--- config.mk ---
export PLATFORM = asap7
export DESIGN_NAME = icache_param
export DESIGN_NICKNAME = d
export VERILOG_FILES = /design/src/rtl/icache_param.sv
export SDC_FILE = /design/constraint.sdc
export NUM_CORES = 1
export LEC_CHECK = 0
export BUFFER_PORTS_ARGS = -buffer_cell BUFx3_ASAP7_75t_R
export CAP_MARGIN = 20
export CORE_MARGIN = 1
export CORE_UTILIZATION = 63
export CORNER = BC
export DETAILED_ROUTE_END_ITERATION = 10
export PLACE_DENSITY = 0.79
export SYNTH_ARGS = -nofsm -noshare
export SYNTH_HDL_FRONTEND = slang
export SYNTH_SLANG_ARGS = --single-unit
--- constraint.sdc ---
# times in ps, capacitances in fF
create_clock -name CLK -period 470 [get_ports CLK]
set_clock_uncertainty 5 [all_clocks]
set_input_delay 47 -clock CLK [delete_from_list [all_inputs] [get_ports CLK]]
set_output_delay 47 -clock CLK [all_outputs]
set_load 5 [all_outputs]
--- src/rtl/icache_param.sv ---
// icache_param: direct-mapped, read-only instruction cache between the fetch
// stage and the memory arbiter. The number of sets and the number of words per
// block are set by parameters. A miss starts a multi-beat refill. inval clears
// every block in one cycle. miss_cnt is a saturating count of misses.
//
// Ports
//   CLK, nRST           clock (rising edge); asynchronous active-low reset
//   imemREN, imemaddr   fetch request and byte address (bits [1:0] ignored)
//   ihit, imemload      requested word valid this cycle, instruction word
//   inval               invalidate all blocks
//   iREN, iaddr         memory read request and word address
//   iwait, iload        memory busy, memory read data
//   miss_cnt            saturating miss count
//   dbg_state           current FSM state (0 = IDLE_I, 1 = LD)
//
// Memory handshake: iREN is the request and iwait is its inverse ready. A beat
// is transferred on every rising edge where iREN && !iwait; iload is sampled
// on that edge. iaddr stays stable while iREN is high and iwait is high.
module icache_param #(
    parameter int SETS   = 16,
    parameter int WORDS  = 2,
    parameter int MISS_W = 16
) (
    input  logic              CLK,
    input  logic              nRST,
    input  logic              imemREN,
    input  logic [31:0]       imemaddr,
    output logic              ihit,
    output logic [31:0]       imemload,
    input  logic              inval,
    output logic              iREN,
    output logic [31:0]       iaddr,
    input  logic              iwait,
    input  logic [31:0]       iload,
    output logic [MISS_W-1:0] miss_cnt,
    output logic              dbg_state
);

    localparam int OB = $clog2(WORDS);
    localparam int IB = $clog2(SETS);
    localparam int TB = 30 - OB - IB;
    // When WORDS=1 there is no offset field. Keep a 1-bit beat that never
    // leaves 0.
    localparam int BW = (OB == 0) ? 1 : OB;
    localparam logic [BW-1:0] LAST_BEAT = BW'(WORDS - 1);

    typedef enum logic {
        IDLE_I = 1'b0,
        LD     = 1'b1
    } state_t;

    state_t state_q, state_d;

    logic [31:0]    data_mem [SETS][WORDS];
    logic [TB-1:0]  tag_mem  [SETS];
    logic [SETS-1:0] valid;

    logic [TB-1:0]  rtag;
    logic [IB-1:0]  ridx;
    logic [BW-1:0]  beat;

    logic [TB-1:0]  req_tag;
    logic [IB-1:0]  req_idx;
    logic [BW-1:0]  req_off;
    logic           hit_raw;
    logic           miss;
    logic           fill_done;
    logic           unused_addr_bits;

    assign req_tag = imemaddr[31 -: TB];
    assign req_idx = imemaddr[2 + OB +: IB];
    assign unused_addr_bits = ^imemaddr[1:0];

    generate
        if (OB == 0) begin : g_no_off
            assign req_off = '0;
            assign iaddr   = {rtag, ridx, 2'b00};
        end else begin : g_off
            assign req_off = imemaddr[2 +: OB];
            assign iaddr   = {rtag, ridx, beat, 2'b00};
        end
    endgenerate

    assign hit_raw   = valid[req_idx] && (tag_mem[req_idx] == req_tag);
    assign imemload  = data_mem[req_idx][req_off];
    assign dbg_state = state_q;

    always_comb begin
        state_d   = state_q;
        ihit      = 1'b0;
        iREN      = 1'b0;
        miss      = 1'b0;
        fill_done = 1'b0;
        case (state_q)
            IDLE_I: begin
                ihit = imemREN && hit_raw && !inval;
                miss = imemREN && !hit_raw && !inval;
                if (miss) state_d = LD;
            end
            LD: begin
                iREN      = 1'b1;
                fill_done = !iwait && (beat == LAST_BEAT);
                if (fill_done) state_d = IDLE_I;
            end
            default: state_d = IDLE_I;
        endcase
        // Invalidate wins over everything, including a fill that completes
        // on the same edge.
        if (inval) state_d = IDLE_I;
    end

    always_ff @(posedge CLK or negedge nRST) begin
        if (!nRST) begin
            state_q <= IDLE_I;
        end else begin
            state_q <= state_d;
        end
    end

    always_ff @(posedge CLK or negedge nRST) begin
        if (!nRST) begin
            valid    <= '0;
            beat     <= '0;
            miss_cnt <= '0;
            rtag     <= '0;
            ridx     <= '0;
        end else if (inval) begin
            valid <= '0;
            beat  <= '0;
        end else if (miss) begin
            rtag           <= req_tag;
            ridx           <= req_idx;
            valid[req_idx] <= 1'b0;
            beat           <= '0;
            if (miss_cnt != '1) miss_cnt <= miss_cnt + MISS_W'(1);
        end else if (state_q == LD && !iwait) begin
            if (fill_done) begin
                valid[ridx] <= 1'b1;
                beat        <= '0;
            end else begin
                beat <= beat + BW'(1);
            end
        end
    end

    // The data and tag arrays have no reset. A block only becomes usable once
    // its valid bit is set.
    always_ff @(posedge CLK) begin
        if (state_q == LD && !iwait) data_mem[ridx][beat] <= iload;
        if (fill_done && !inval) tag_mem[ridx] <= rtag;
    end

endmodule

==> out/summary.txt <==
=====================================================================================
Run status                                                               finished with violations
Failing checks                                                           max-slew violations, negative setup slack
Delay-heaviest family, CP                                                buffers and inverters
Power per standard cell area                                             13700 nW/um^2
Remaining Overflow, GRT                                                             0
Average size of a mapped cell                                              0.125 um^2
Share of synthesized flip-flops with an asynchronous set or reset               4.24%
DR vias                                                                         72200
Maximum single-stage delay on the critical path                                 74 ps
Drt first-iter violations                                                        1934
CTS clk-pin slew, worst paths                                                   17 ps
Final clock period utilization by the worst path                                 108%
Count of unique library cells instantiated by Yosys                                40
Antenna violation net count after detailed routing                                  0
Internal power consumption                                                   10500 uW
Sum of routed wire length over all layers                                    24300 um
Floorplan Core Area                                                         1630 um^2
Antenna Cells                                                                       0
Primary FF master, synth                                                     DFFHQNx1
Most frequent standard cell in the layout excluding fill and tap cells       DFFHQNx1
Layout Cell Area excl Fill                                                  1060 um^2
Share of layout cells above drive strength 1                                    24.0%
Part of the total power dissipated in the clock network                         24.6%
Global-route wire length before repair                                       35800 um
Clock tree from TritonCTS                                                       built
Clock tree root driver cell                                                     BUFx8
Minimum setup slack after placement                                           17.5 ps
Vias per cell                                                                    8.51
Share of the synthesized area in the top cell type                              40.2%
WL M2                                                                         8430 um
Number of cells produced by synthesis                                            8259
Total routing usage reported by global routing                                  15.6%
Reported leakage power                                                       0.681 uW
Final-report max-slew violation count                                              65
Hold crit path type                                                      input port to flop
DRC violations left                                                                 0
Flip-flop and latch count after synthesis                                        1487
Die area                                                                    1810 um^2
Number of buffer and inverter instances along the worst setup path                  4
Cell chain of the critical path                                          BUFx12 -> BUFx3 -> BUFx6f -> OA211x2 -> OR3x1 -> AND3x1 -> OR4x1 -> OA21x2 -> BUFx3
Largest fanout of any net on the critical path                                    108
Proportion of power drawn by flip-flops and latches                             51.3%
Final Setup Violations                                                              6
Critical Setup Path Class                                                input port to output pin
Top library cells by usage in the layout, fill and taps aside            1424 x DFFHQNx1, 1190 x AO21x1, 1076 x NOR2x1, 1041 x NAND2x1, 631 x INVx1
Crit path launch type                                                      input port
Maximum clock insertion buffer count                                                3
Worst max-slew margin expressed relative to the limit                          -20.9%
Slowest library cell on the worst path                                        OA211x2
Length of routed M3 wiring                                                   12000 um
Largest net degree at the start of global routing                                 133
Num rows                                                                          149
Worst VDD drop                                                                5.73 mV
Die width                                                                     42.5 um
Post-DP Area                                                                1020 um^2
Vias in the first global route                                                  61800
Ranking of synthesized cells by area                                     DFFHQNx1 40%, AO21x1 10%, NOR2x1 9.1%
Global placement routability congestion                                         0.589
Detailed-router iteration count before antenna repair                               6
Switching power                                                               4080 uW
TritonCTS Sinks                                                                  1487
DP Wirelength                                                                14400 um
Cell area after technology mapping                                          1030 um^2
Starting density of the core                                                    63.5%
Switching part of the total                                                     28.1%
Die extent in y                                                               42.5 um
Final period demand of the worst path                                          509 ps
Number of fillers in the final layout                                            8163
M4 wire length                                                                3370 um
Highest Clock Rate                                                           1960 MHz
Reg-to-Reg Start                                                            dbg_state
Actual transition at the worst max-transition pin                              387 ps
Sequential area share after synthesis                                           42.5%
Data required, critical path                                                   418 ps
Min setup slack post-route                                                   -39.4 ps
Most used cell along the critical path                                          BUFx3
Num ports                                                                         152
Hold Startpoint                                                             iload[25]
Number of input and output port buffers inserted                                  147
Area delta synth->final                                                         2.89%
Fraction of power consumed by combinational cells                               24.1%
Latest clock arrival within the worst-skew pair                                 87 ps
Layout net count                                                                 8120
Crit path DAT                                                                  457 ps
Critical Path Start                                                       imemaddr[4]
Number of clock buffers inserted by TritonCTS                                      75
Total of cells resized after clock tree synthesis                                   0
Post-CTS setup repair buffer count                                                  0
# H-tree levels                                                                     3
Unrepaired setup endpoints after global routing                                    no
Final number of hold-violating endpoints                                            0
Max-cap violation count                                                             0
Per-cell routed wire length                                                   2.87 um
Final worst hold slack                                                        6.19 ps
Cell accounting for the most synthesized area                                DFFHQNx1
Kind of end point of the critical path                                     output pin
Number of synthesis warnings                                                        1
Slack of the worst reg-to-reg path                                              70 ps
=====================================================================================
[through the flow]
step | total power (uW) | setup TNS, ps | instances | utilization, %
after floorplan | 10700 | 0 | 8322 | -
after global placement | 11000 | 0 | 8216 | 62.7
after detailed placement | 11000 | 0 | 8216 | 62.7
after CTS | 14500 | 0 | 8486 | 65.4
after global routing | 14900 | 0 | 8486 | 65.4
final | 14500 | -182 | 8486 | 65.4
[final timing paths]
check                                        to  cells past startpoint
worst max-delay path               imemload[28]                      9
worst min-delay path            data_mem[1][57]                      3
worst max register to register  tag_mem[13][15]                      5
worst min register to register     miss_cnt[15]                      1
max in group asynchronous          miss_cnt[15]                      6
min in group asynchronous           miss_cnt[0]                      5
[cell usage after synthesis (all sizes together) (6+ instances only)]
| master | n |
|---|---|
| DFFHQN | 1424 |
| AO21 | 1190 |
| NOR2 | 1077 |
| NAND2 | 1047 |
| BUF | 781 |
| INV | 635 |
| OA211 | 565 |
| OA21 | 531 |
| OR3 | 245 |
| AND3 | 110 |
| OAI21 | 110 |
| OR2 | 98 |
| AND2 | 74 |
| OR4 | 69 |
| DFFASRHQN | 63 |
| AO32 | 44 |
| XNOR2 | 32 |
| AND4 | 25 |
| OAI22 | 25 |
| AO221 | 18 |
| AO33 | 18 |
| AND5 | 17 |
| AOI211 | 13 |
| OR5 | 9 |
| AOI21 | 7 |
| NAND3 | 7 |
| OA22 | 6 |
| OA33 | 6 |
[layout make-up]
class | instances | area (um^2) | share of cell area [%]
tie cells | 65 | 2.84 | 0.267
inverters | 635 | 27.9 | 2.63
multi-input cells | 5354 | 509 | 47.9
clock buffers | 118 | 30.5 | 2.87
clock inverters | 21 | 2.62 | 0.247
repair buffers | 433 | 40.1 | 3.77
flip-flops and latches | 1487 | 439 | 41.3
well taps | 373 | 10.9 | 1.02
[power groups by stage]
stage / sequential, uW / combinational, uW / clock [uW]
5_1_grt: 7500 / 3650 / 3700
3_5_place_dp: 7620 / 3420 / 0
4_1_cts: 7460 / 3480 / 3580
2_1_floorplan: 7540 / 3130 / 0
3_3_place_gp: 7610 / 3390 / 0
6_report: 7450 / 3500 / 3580
[state kept, by name, indices dropped and copies added (netlist names)]
signal	count
beat	1
data_mem	1024
dbg_state	1
miss_cnt	16
ridx	4
rtag	25
tag_mem	400
valid	16
[tightest hold or removal path, cell delays in order]
cell	delay, ps
BUFx2	13
BUFx3	25
AO21x1	23
[metal layers]
| layer | global-route usage (%) | part of all wire, % | vias to the layer above |
|---|---|---|---|
| M7 | 0 | 0.012 | - |
| M3 | 32.8 | 49 | 5299 |
| M2 | 37.7 | 35 | 39600 |
| M4 | 3.17 | 14 | 423 |
| M1 | - | - | 26900 |
| M5 | 2.31 | 2.3 | 10 |
| M6 | 0.0341 | 0.033 | 2 |
[logic make-up after synthesis]
| logic type | synth area share, % |
|---|---|
| simple gates | 23.8 |
| compound gates | 24.9 |
| flops | 42.5 |
| buf+inv | 8.29 |
| xor+xnor | 0.559 |
| other cells | 0.00846 |
[repair_timing]
item	CTS	global route
endpoints found under the setup margin	0	0
hold endpoints to repair	1112	0
hold buffers	131	0
Power figures use the tool's default switching activity.
